==> src/rtl/ldpc_wb_master.sv <==
// Wishbone classic master that runs CSR read/write bursts of up to MAX_WORDS words
// on behalf of the LDPC control path, with per-word ack timeout and error capture.
module ldpc_wb_master #(
    parameter logic [31:0] BASE_ADR  = 32'h3001_0000,
    parameter int          MAX_WORDS = 8,
    parameter int          TIMEOUT   = 255
) (
    input  logic                    i_clk,
    input  logic                    i_rst_n,
    input  logic                    i_cmd_valid,
    output logic                    o_cmd_ready,
    input  logic                    i_cmd_we,
    input  logic [12:0]             i_cmd_ofs,
    input  logic [2:0]              i_cmd_len,
    input  logic [32*MAX_WORDS-1:0] i_cmd_wdata,
    output logic                    o_wb_cyc,
    output logic                    o_wb_stb,
    output logic                    o_wb_we,
    output logic [31:0]             o_wb_adr,
    output logic [31:0]             o_wb_dat,
    output logic [3:0]              o_wb_sel,
    input  logic                    i_wb_ack,
    input  logic                    i_wb_err,
    input  logic [31:0]             i_wb_dat,
    output logic [32*MAX_WORDS-1:0] o_rdata,
    output logic                    o_done,
    output logic                    o_err,
    output logic                    o_tmo
);

    localparam int CW = (TIMEOUT < 1) ? 1 : $clog2(TIMEOUT + 1);

    typedef enum logic [1:0] {
        ST_IDLE = 2'd0,
        ST_BUS  = 2'd1,
        ST_DONE = 2'd2
    } state_t;

    state_t                  state_q;
    logic                    rdy_q;
    logic                    cyc_q;
    logic                    wbwe_q;
    logic [31:0]             adr_q;
    logic [31:0]             dat_q;
    logic [3:0]              sel_q;
    logic [32*MAX_WORDS-1:0] rdata_q;
    logic                    done_q;
    logic                    err_q;
    logic                    tmo_q;
    logic                    we_q;
    logic [2:0]              len_q;
    logic [2:0]              idx_q;
    logic [2:0]              idx_d;
    logic [CW-1:0]           wait_q;
    logic [CW-1:0]           wait_d;
    logic [32*MAX_WORDS-1:0] wdata_q;
    logic                    last_word;
    logic                    timed_out;
    logic                    end_burst;
    logic                    unused_ofs;

    // Command handshake: a command transfers on a rising edge where i_cmd_valid and
    // o_cmd_ready are both high; o_cmd_ready is registered and is only ever high in IDLE.

    assign unused_ofs = ^i_cmd_ofs[1:0];

    assign idx_d     = idx_q + 3'd1;
    assign wait_d    = wait_q + CW'(1);
    assign last_word = (idx_q == len_q);
    assign timed_out = (wait_q == CW'(TIMEOUT));
    assign end_burst = (state_q == ST_BUS) &&
                       (i_wb_err || (i_wb_ack && last_word) || (!i_wb_ack && timed_out));

    function automatic logic [31:0] word_sel(input logic [32*MAX_WORDS-1:0] vec,
                                             input logic [2:0] idx);
        word_sel = '0;
        for (int k = 0; k < MAX_WORDS; k++) begin
            if (int'(idx) == k) word_sel = vec[32*k +: 32];
        end
    endfunction

    always_ff @(posedge i_clk or negedge i_rst_n) begin
        if (!i_rst_n) begin
            state_q <= ST_IDLE;
            rdy_q   <= 1'b0;
            cyc_q   <= 1'b0;
            wbwe_q  <= 1'b0;
            adr_q   <= '0;
            dat_q   <= '0;
            sel_q   <= '0;
            rdata_q <= '0;
            done_q  <= 1'b0;
            err_q   <= 1'b0;
            tmo_q   <= 1'b0;
            we_q    <= 1'b0;
            len_q   <= '0;
            idx_q   <= '0;
            wait_q  <= '0;
            wdata_q <= '0;
        end else begin
            done_q <= 1'b0;
            case (state_q)
                ST_IDLE: begin
                    rdy_q <= 1'b1;
                    if (i_cmd_valid && rdy_q) begin
                        we_q    <= i_cmd_we;
                        len_q   <= i_cmd_len;
                        wdata_q <= i_cmd_wdata;
                        idx_q   <= '0;
                        wait_q  <= '0;
                        err_q   <= 1'b0;
                        tmo_q   <= 1'b0;
                        if (!i_cmd_we) rdata_q <= '0;
                        rdy_q   <= 1'b0;
                        cyc_q   <= 1'b1;
                        wbwe_q  <= i_cmd_we;
                        adr_q   <= BASE_ADR + {19'b0, i_cmd_ofs[12:2], 2'b00};
                        dat_q   <= i_cmd_we ? i_cmd_wdata[31:0] : 32'd0;
                        sel_q   <= 4'hF;
                        state_q <= ST_BUS;
                    end
                end
                ST_BUS: begin
                    // err takes priority over a simultaneous ack and discards that word.
                    if (i_wb_err) begin
                        err_q <= 1'b1;
                    end else if (i_wb_ack) begin
                        wait_q <= '0;
                        if (!we_q) begin
                            for (int k = 0; k < MAX_WORDS; k++) begin
                                if (int'(idx_q) == k) rdata_q[32*k +: 32] <= i_wb_dat;
                            end
                        end
                        if (!last_word) begin
                            idx_q <= idx_d;
                            adr_q <= adr_q + 32'd4;
                            dat_q <= we_q ? word_sel(wdata_q, idx_d) : 32'd0;
                        end
                    end else if (timed_out) begin
                        tmo_q <= 1'b1;
                    end else begin
                        wait_q <= wait_d;
                    end
                    if (end_burst) begin
                        state_q <= ST_DONE;
                        done_q  <= 1'b1;
                        cyc_q   <= 1'b0;
                        wbwe_q  <= 1'b0;
                        adr_q   <= '0;
                        dat_q   <= '0;
                        sel_q   <= '0;
                    end
                end
                ST_DONE: begin
                    rdy_q   <= 1'b1;
                    state_q <= ST_IDLE;
                end
                default: begin
                    state_q <= ST_IDLE;
                end
            endcase
        end
    end

    assign o_cmd_ready = rdy_q;
    assign o_wb_cyc    = cyc_q;
    assign o_wb_stb    = cyc_q;
    assign o_wb_we     = wbwe_q;
    assign o_wb_adr    = adr_q;
    assign o_wb_dat    = dat_q;
    assign o_wb_sel    = sel_q;
    assign o_rdata     = rdata_q;
    assign o_done      = done_q;
    assign o_err       = err_q;
    assign o_tmo       = tmo_q;

endmodule

==> config.mk <==
export PLATFORM = ihp-sg13g2
export DESIGN_NAME = ldpc_wb_master
export DESIGN_NICKNAME = d
export VERILOG_FILES = /design/src/rtl/ldpc_wb_master.sv
export SDC_FILE = /design/constraint.sdc
export NUM_CORES = 1
export LEC_CHECK = 0
export BUFFER_PORTS_ARGS = -buffer_cell sg13g2_buf_2
export CORE_ASPECT_RATIO = 1.1
export CORE_MARGIN = 24
export CORE_UTILIZATION = 49
export CTS_BUF_LIST = sg13g2_buf_4
export DETAILED_ROUTE_END_ITERATION = 7
export GPL_TIMING_DRIVEN = 1
export PLACE_DENSITY = 0.75
export SLEW_MARGIN = 0
export SYNTH_ARGS = -nofsm -noshare
export SYNTH_HDL_FRONTEND = slang
export SYNTH_SLANG_ARGS = --single-unit
==> constraint.sdc <==
create_clock -name i_clk -period 2.5 [get_ports i_clk]
set_clock_uncertainty 0.1 [all_clocks]
set_input_delay 0.125 -clock i_clk [delete_from_list [all_inputs] [get_ports i_clk]]
set_output_delay 0.125 -clock i_clk [all_outputs]
set_load 0.05 [all_outputs]
==> results of run 1 <==
## cell families after synthesis
family / count (synthesis) / share of synthesized area, %
flops: 597 / 59.82
xor+xnor: 9 / 0.2672
mux: 427 / 17.36
buf+inv: 222 / 6.588
simple gates: 522 / 9.293
other cells: 1 / 0.01485
compound gates: 325 / 6.656
## metal layers
metal / routed length [µm] / GRT usage, %
Metal3: 70500 / 23.37
Metal4: 12830 / 0.6802
Metal5: 486 / 0.09010
Metal2: 75000 / 32.40
## report_power, final
group          total [mW]  switching (mW)  internal (mW)
Clock                4.52            2.54           1.98
Sequential           20.7            2.04           18.7
Combinational        15.0            9.02           6.02
Total                40.3            13.6           26.7
## sequential cells by signal (all words and copies together) (netlist names)
name and count:
o_tmo 1, state_q 2, o_wb_dat 32, len_q 3
wdata_q 256, o_rdata 256, o_done 1, idx_q 3
o_wb_sel 1, o_err 1, o_wb_we 1, wait_q 8
o_cmd_ready 1, we_q 1, o_wb_adr 30
## tightest hold or removal path: stages
cell and delay (ps):
sg13g2_dlygate4sd3_1 350, sg13g2_buf_2 70, sg13g2_mux2_1 80
## what timing repair did
| action | CTS | global route |
|---|---|---|
| setup buffers | 0 | 0 |
| endpoints found under the setup margin | 0 | 0 |
| hold buffers | 364 | 101 |
| hold endpoints to repair | 595 | 103 |
## through the flow
| stage | setup WS [ps] | cell area, µm² | hold WS [ps] |
|---|---|---|---|
| 5_1_grt | 153.5 | 63810 | -49.58 |
| 3_3_place_gp | 469.4 | 54000 | 170.3 |
| 4_1_cts | 382.4 | 62150 | 0.1411 |
| 3_5_place_dp | 411.5 | 54010 | 175.0 |
| 2_1_floorplan | 973.0 | 48900 | 122.0 |
| 6_report | 342.4 | 63810 | 55.44 |
## Yosys cell counts (3+ instances only)
library cell	count	area, µm²
sg13g2_a21o_1	12	152.4
sg13g2_a21oi_1	42	381.0
sg13g2_a21oi_2	14	203.2
sg13g2_a221oi_1	23	333.8
sg13g2_a22oi_1	34	368.9
sg13g2_and2_1	44	399.2
sg13g2_and3_1	3	38.10
sg13g2_and4_1	21	304.8
sg13g2_buf_1	33	239.5
sg13g2_buf_16	13	589.7
sg13g2_buf_2	65	589.7
sg13g2_buf_4	44	638.7
sg13g2_buf_8	44	1038
sg13g2_dfrbpq_1	597	29250
sg13g2_inv_1	23	125.2
sg13g2_mux2_1	390	7076
sg13g2_mux4_1	37	1410
sg13g2_nand2_1	230	1669
sg13g2_nand2_2	5	54.43
sg13g2_nand2b_1	6	54.43
sg13g2_nand3_1	91	825.6
sg13g2_nand3b_1	9	114.3
sg13g2_nand4_1	26	283.0
sg13g2_nor2_1	45	326.6
sg13g2_nor2_2	3	32.66
sg13g2_nor2b_1	11	99.79
sg13g2_nor3_1	6	54.43
sg13g2_o21ai_1	200	1814
sg13g2_or2_1	5	45.36
sg13g2_or3_1	9	114.3
sg13g2_xnor2_1	3	43.55
sg13g2_xor2_1	6	87.09
## final timing paths
kind / startpoint / end / slack [ps] / cells after the start
worst max-delay path: we_q / o_rdata[123] / 340 / 6
worst min-delay path: i_cmd_wdata[179] / wdata_q[179] / 60 / 3
worst max register to register: we_q / o_rdata[123] / 340 / 6
worst min register to register: o_rdata[245] / o_rdata[245] / 190 / 2
max in group asynchronous: i_rst_n / wdata_q[37] / 1090 / 6
min in group asynchronous: i_rst_n / o_rdata[152] / 210 / 2
## cell usage in the layout, fill, tap and decap left out, types with 37 or more instances in the layout
master,n
sg13g2_buf_2,657
sg13g2_dfrbpq_1,597
sg13g2_dlygate4sd3_1,465
sg13g2_mux2_1,390
sg13g2_buf_1,284
sg13g2_nand2_1,230
sg13g2_o21ai_1,200
sg13g2_buf_4,132
sg13g2_nand3_1,91
sg13g2_inv_1,58
sg13g2_nor2_1,45
sg13g2_and2_1,44
sg13g2_a21oi_1,42
sg13g2_mux4_1,37
## area by class of cell
class / instances / area [µm²]
clock buffers: 129 / 1872
repair buffers: 1415 / 15800
inverters: 23 / 125.2
tie cells: 2 / 14.52
diodes: 2 / 10.89
flip-flops and latches: 597 / 29250
clock inverters: 52 / 328.4
fillers: 4141 / 34020
multi-input cells: 1283 / 16410
==> impl_metrics.prom, run 1 <==
# TYPE chip_impl_metric gauge
chip_impl_metric{name="rows",unit=""} 86
chip_impl_metric{name="total_grt_usage",unit="%"} 13.91
chip_impl_metric{name="core_region_area",unit="µm²"} 97840
chip_impl_info{name="worst_setup_path_start_kind",value="flip-flop"} 1
chip_impl_metric{name="vias_in_the_first_global_route",unit=""} 23060
chip_impl_info{name="path_cells",value="a22oi_1 -> nand3_1 -> buf_1 -> buf_1 -> nand2_1 -> o21ai_1"} 1
chip_impl_metric{name="ctsResizeCount",unit=""} 0
chip_impl_metric{name="initial_utilization",unit="%"} 49.97
chip_impl_metric{name="final_antenna_net_count",unit=""} 0
chip_impl_metric{name="setup_violations",unit=""} 0
chip_impl_metric{name="drt_iter0_drc",unit=""} 2300
chip_impl_info{name="cts.root.buffer_cell",value="sg13g2_buf_4"} 1
chip_impl_info{name="slowest_stage",value="sg13g2_nand3_1"} 1
chip_impl_metric{name="synth_cells",unit=""} 2103
chip_impl_metric{name="clock.fmax",unit="MHz"} 463.5
chip_impl_metric{name="slew_violations",unit=""} 0
chip_impl_metric{name="postRouteWirelength",unit="mm"} 158.8
chip_impl_metric{name="max_slew.worst_pin.slew",unit="ps"} 678.4
chip_impl_metric{name="cts_made_buffers",unit=""} 117
chip_impl_info{name="failing_checks",value="fanout limit"} 1
chip_impl_info{name="rsz0062_at_grt",value="no"} 1
chip_impl_metric{name="final_net_count",unit=""} 3749
chip_impl_metric{name="fp.dieW",unit="µm"} 349.2
chip_impl_metric{name="count_of_input_and_output_buffers",unit=""} 636
chip_impl_metric{name="final_util",unit="%"} 65.22
chip_impl_metric{name="timing.setup.tns",unit="ps"} 0
chip_impl_metric{name="cts.htree.levels",unit=""} 4
chip_impl_metric{name="drc_errors",unit=""} 0
chip_impl_info{name="run_status",value="finished with violations"} 1
chip_impl_metric{name="io_pins",unit=""} 641
chip_impl_metric{name="final.period_utilization",unit="%"} 86.31
chip_impl_metric{name="timing.critical_path.buf_inv",unit=""} 2
chip_impl_info{name="cp-end-kind",value="flip-flop"} 1
chip_impl_metric{name="gp_congestion",unit=""} 0.6465
chip_impl_metric{name="power.density",unit="nW/µm²"} 631.0
chip_impl_metric{name="register_area_share_after_synthesis",unit="%"} 59.82
chip_impl_metric{name="largest_driver_fanout_on_the_critical_path",unit=""} 8
chip_impl_metric{name="slowest_delay",unit="ps"} 580
chip_impl_metric{name="drt-vias-per-instance",unit=""} 6.871
chip_impl_metric{name="firstDrtPassIters",unit=""} 5
chip_impl_metric{name="finalHoldViolations",unit=""} 0
chip_impl_metric{name="routed_wire_length_per_instance",unit="µm"} 45.33
chip_impl_metric{name="first_pass_grt_wire_length",unit="mm"} 204.3
chip_impl_metric{name="ys_seq_elements",unit=""} 597
chip_impl_info{name="critical_path.top_delay_family",value="simple AND/OR/NAND/NOR gates"} 1
chip_impl_metric{name="grt_remaining_overflow",unit=""} 0
chip_impl_metric{name="leakagePower",unit="nW"} 2727
chip_impl_metric{name="normalized_max_slew_margin",unit="%"} 72.94
chip_impl_metric{name="dieArea",unit="µm²"} 132400
chip_impl_metric{name="power.ir.vdd_worst",unit="µV"} 10060
chip_impl_metric{name="yosys_warnings",unit=""} 1
chip_impl_metric{name="number_of_antenna_violations_at_the_first_check_in_global_routing",unit=""} 3
chip_impl_info{name="worst_path_class_setup",value="reg -> reg"} 1
chip_impl_metric{name="maxCapViolations",unit=""} 0
chip_impl_metric{name="clock_latency",unit="ps"} 540
chip_impl_info{name="crit_top_cell",value="sg13g2_buf_1"} 1
chip_impl_metric{name="die_height",unit="µm"} 379.3
chip_impl_metric{name="fanout_violations",unit=""} 1
chip_impl_metric{name="grt_start_max_net_pins",unit=""} 17
chip_impl_metric{name="routed-via-count",unit=""} 24070
chip_impl_metric{name="final_cells",unit=""} 3503
chip_impl_metric{name="p_total",unit="mW"} 40.27
chip_impl_metric{name="netlist_area",unit="µm²"} 48890
chip_impl_metric{name="period_minus_slack",unit="ps"} 2158
chip_impl_info{name="cts_tree",value="done"} 1
chip_impl_info{name="synth_top_flop_cell",value="sg13g2_dfrbpq_1"} 1
chip_impl_info{name="timing.hold.worst.class",value="in -> reg"} 1
chip_impl_metric{name="area_growth",unit="%"} 30.53
chip_impl_metric{name="well_tap_count",unit=""} 0
chip_impl_metric{name="dp_hpwl",unit="mm"} 101.0
chip_impl_metric{name="cts_clock_pin_slew_for_the_worst_setup_and_hold_paths",unit="ps"} 50
chip_impl_metric{name="required_time_of_the_worst_setup_path",unit="ps"} 2830
chip_impl_metric{name="dp.cells",unit=""} 2855
chip_impl_metric{name="cp_data_arrival_time",unit="ps"} 2480
chip_impl_metric{name="synth.distinct_cells",unit=""} 37
chip_impl_metric{name="share_of_final_layout_standard_cells_stronger_than_drive_strength_1",unit="%"} 23.94
chip_impl_metric{name="synthesis.area_per_instance",unit="µm²"} 23.25
chip_impl_metric{name="tritoncts_num_sinks",unit=""} 597
chip_impl_metric{name="max-clock-path-buffers",unit=""} 3
No activity file was read; power rests on OpenSTA's default activity.
==> run 2: changes to the inputs <==
--- a/config.mk
+++ b/config.mk
@@ -8,11 +8,11 @@
 export BUFFER_PORTS_ARGS = -buffer_cell sg13g2_buf_2
 export CORE_ASPECT_RATIO = 1.1
 export CORE_MARGIN = 24
-export CORE_UTILIZATION = 49
+export CORE_UTILIZATION = 54
 export CTS_BUF_LIST = sg13g2_buf_4
 export DETAILED_ROUTE_END_ITERATION = 7
 export GPL_TIMING_DRIVEN = 1
-export PLACE_DENSITY = 0.75
+export PLACE_DENSITY = 0.83
 export SLEW_MARGIN = 0
 export SYNTH_ARGS = -nofsm -noshare
 export SYNTH_HDL_FRONTEND = slang
==> impl_metrics.prom, run 2 (synthesis gave the netlist of run 1 again) <==
# TYPE chip_impl_metric gauge
chip_impl_info{name="run_status",value="finished with violations"} 1
chip_impl_info{name="failing_checks",value="fanout limit"} 1
chip_impl_info{name="most_common_cell_after_layout_fill_and_taps_aside",value="sg13g2_buf_2"} 1
chip_impl_metric{name="dp_hpwl",unit="mm"} 101.9
chip_impl_metric{name="required_time_of_the_worst_setup_path",unit="ps"} 2800
chip_impl_info{name="most-common-layout-cells",value="652 x sg13g2_buf_2, 597 x sg13g2_dfrbpq_1, 390 x sg13g2_mux2_1"} 1
chip_impl_metric{name="clock_latency",unit="ps"} 530
chip_impl_metric{name="io_pins",unit=""} 641
chip_impl_metric{name="power.density",unit="nW/µm²"} 652.4
chip_impl_metric{name="cts.htree.levels",unit=""} 4
chip_impl_metric{name="core_region_area",unit="µm²"} 88820
chip_impl_metric{name="dieArea",unit="µm²"} 121800
chip_impl_metric{name="comb_power_share",unit="%"} 37.4
chip_impl_metric{name="sequentialPowerShare",unit="%"} 51.1
chip_impl_metric{name="routed_wire_length_per_instance",unit="µm"} 47.97
chip_impl_metric{name="maxCapViolations",unit=""} 0
chip_impl_metric{name="number_of_antenna_violations_at_the_first_check_in_global_routing",unit=""} 2
chip_impl_metric{name="routed-via-count",unit=""} 24880
chip_impl_metric{name="well_tap_count",unit=""} 0
chip_impl_metric{name="leakagePower",unit="nW"} 2255
chip_impl_metric{name="first_pass_grt_wire_length",unit="mm"} 213.6
chip_impl_metric{name="area_growth",unit="%"} 27.54
chip_impl_metric{name="metal2Wirelength",unit="mm"} 75.49
chip_impl_metric{name="finalHoldViolations",unit=""} 0
chip_impl_metric{name="clock.fmax",unit="MHz"} 445.1
chip_impl_metric{name="firstDrtPassIters",unit=""} 6
chip_impl_metric{name="final_net_count",unit=""} 3662
chip_impl_metric{name="period_minus_slack",unit="ps"} 2246
chip_impl_metric{name="final_antenna_net_count",unit=""} 0
chip_impl_metric{name="slew_violations",unit=""} 0
chip_impl_metric{name="largest_driver_fanout_on_the_critical_path",unit=""} 8
chip_impl_metric{name="cp_data_arrival_time",unit="ps"} 2540
chip_impl_metric{name="normalized_max_slew_margin",unit="%"} 73.05
chip_impl_metric{name="route.metal4.wl",unit="mm"} 16.47
chip_impl_metric{name="drt-vias-per-instance",unit=""} 7.255
chip_impl_info{name="cp-end-kind",value="flip-flop"} 1
chip_impl_metric{name="drc_errors",unit=""} 0
chip_impl_info{name="cts.root.buffer_cell",value="sg13g2_buf_4"} 1
chip_impl_metric{name="p_switching",unit="mW"} 14.07
chip_impl_metric{name="metal3_wirelength",unit="mm"} 70.95
chip_impl_metric{name="ctsResizeCount",unit=""} 0
chip_impl_metric{name="grt_start_max_net_pins",unit=""} 17
chip_impl_metric{name="final.period_utilization",unit="%"} 89.86
chip_impl_info{name="timing.hold.worst.class",value="in -> reg"} 1
chip_impl_metric{name="rows",unit=""} 82
chip_impl_metric{name="max-clock-path-buffers",unit=""} 3
chip_impl_metric{name="count_of_input_and_output_buffers",unit=""} 636
chip_impl_metric{name="drt_iter0_drc",unit=""} 2861
chip_impl_metric{name="vias_in_the_first_global_route",unit=""} 23290
chip_impl_info{name="worst_setup_path_start_kind",value="flip-flop"} 1
chip_impl_metric{name="grt_remaining_overflow",unit=""} 0
chip_impl_metric{name="fanout_violations",unit=""} 1
chip_impl_metric{name="setup_violations",unit=""} 0
chip_impl_metric{name="gp_congestion",unit=""} 0.6441
chip_impl_info{name="worst_path_class_setup",value="reg -> reg"} 1
chip_impl_metric{name="total_grt_usage",unit="%"} 15.89
chip_impl_info{name="highest-signal-layer",value="Metal5"} 1
chip_impl_metric{name="fp.dieW",unit="µm"} 334.9
chip_impl_metric{name="final_util",unit="%"} 70.20
chip_impl_metric{name="postRouteWirelength",unit="mm"} 164.5
chip_impl_metric{name="cts_clock_pin_slew_for_the_worst_setup_and_hold_paths",unit="ps"} 80
chip_impl_info{name="rsz0062_at_grt",value="no"} 1
chip_impl_info{name="cts_tree",value="done"} 1
chip_impl_metric{name="initial_utilization",unit="%"} 55.04
chip_impl_metric{name="max_slew.worst_pin.slew",unit="ps"} 675.8
chip_impl_metric{name="share_of_final_layout_standard_cells_stronger_than_drive_strength_1",unit="%"} 24.53
chip_impl_metric{name="netSwitchingFraction",unit="%"} 34.59
chip_impl_metric{name="die_height",unit="µm"} 363.6
chip_impl_metric{name="power.ir.vdd_worst",unit="µV"} 8683
chip_impl_metric{name="cts_made_buffers",unit=""} 116
chip_impl_metric{name="tritoncts_num_sinks",unit=""} 597
chip_impl_metric{name="intPower",unit="mW"} 26.61
chip_impl_metric{name="share_clk_of_total_power",unit="%"} 11.6
chip_impl_metric{name="timing.setup.tns",unit="ps"} 0
[run 2: changes by cell type in the layout (fill, tap and decap cells not counted), sizes merged]
cell and delta:
antennanp -1, dlygate4sd3 -96, inv +14, buf +10
[run 2: per-layer routing]
metal,global-route usage (%),vias up
Metal2,37.79,12250
Metal1,-,10550
Metal5,0.3790,-
Metal3,25.50,1977
Metal4,1.138,103
[run 2: critical path, cell delays in order, from the launching register on]
cell and delay [ps]:
sg13g2_dfrbpq_1 260, sg13g2_nor2b_1 180, sg13g2_buf_1 190, sg13g2_buf_1 270
sg13g2_and2_1 190, sg13g2_a21o_1 270, sg13g2_buf_1 240, sg13g2_buf_1 230
sg13g2_nand2_1 130, sg13g2_nand3_1 70
[run 2: layout make-up]
type	instances	area [µm²]
diodes	1	5.443
clock buffers	129	1872
clock inverters	66	437.3
fillers	3373	26470
inverters	23	125.2
multi-input cells	1283	16410
flip-flops and latches	597	29250
tie cells	2	14.52
repair buffers	1329	14240
[run 2: final timing paths]
| check | slack, ps | endpoint | depth (start not counted) | start |
|---|---|---|---|---|
| setup / recovery | 250 | o_wb_dat[12] | 9 | state_q[0] |
| hold / removal | 70 | wdata_q[161] | 3 | i_cmd_wdata[161] |
| setup reg to reg | 250 | o_wb_dat[12] | 9 | state_q[0] |
| hold reg to reg | 190 | o_rdata[123] | 2 | o_rdata[123] |
| max in group asynchronous | 1140 | wdata_q[5] | 6 | i_rst_n |
| min in group asynchronous | 350 | o_rdata[186] | 3 | i_rst_n |
[run 2: through the flow]
| stage | hold slack, ps | setup slack [ps] | area [µm²] | instances | total power [mW] |
|---|---|---|---|---|---|
| final | 66.78 | 253.5 | 62350 | 3430 | 40.68 |
| after CTS | 31.47 | 293.5 | 61330 | 3367 | 38.92 |
| after global placement | 172.4 | 476.2 | 54010 | 2865 | 33.82 |
| after detailed placement | 174.6 | 344.2 | 54010 | 2865 | 34.36 |
| after global routing | -48.17 | 118.9 | 62350 | 3430 | 41.72 |
| after floorplan | 122.0 | 973.0 | 48900 | 2104 | 30.78 |
[run 2: timing repair]
action,4_1_cts,5_1_grt
setup buffers,0,0
hold buffers,307,62
endpoints found under the hold margin,583,63
[run 2: power by group through the flow]
stage | Sequential (mW) | Combinational [mW] | Clock [mW]
6_report | 20.8 | 15.2 | 4.71
5_1_grt | 20.9 | 15.8 | 4.96
3_3_place_gp | 20.3 | 13.5 | 0
2_1_floorplan | 22.9 | 7.89 | 0
3_5_place_dp | 20.5 | 13.9 | 0
4_1_cts | 20.4 | 14.2 | 4.35
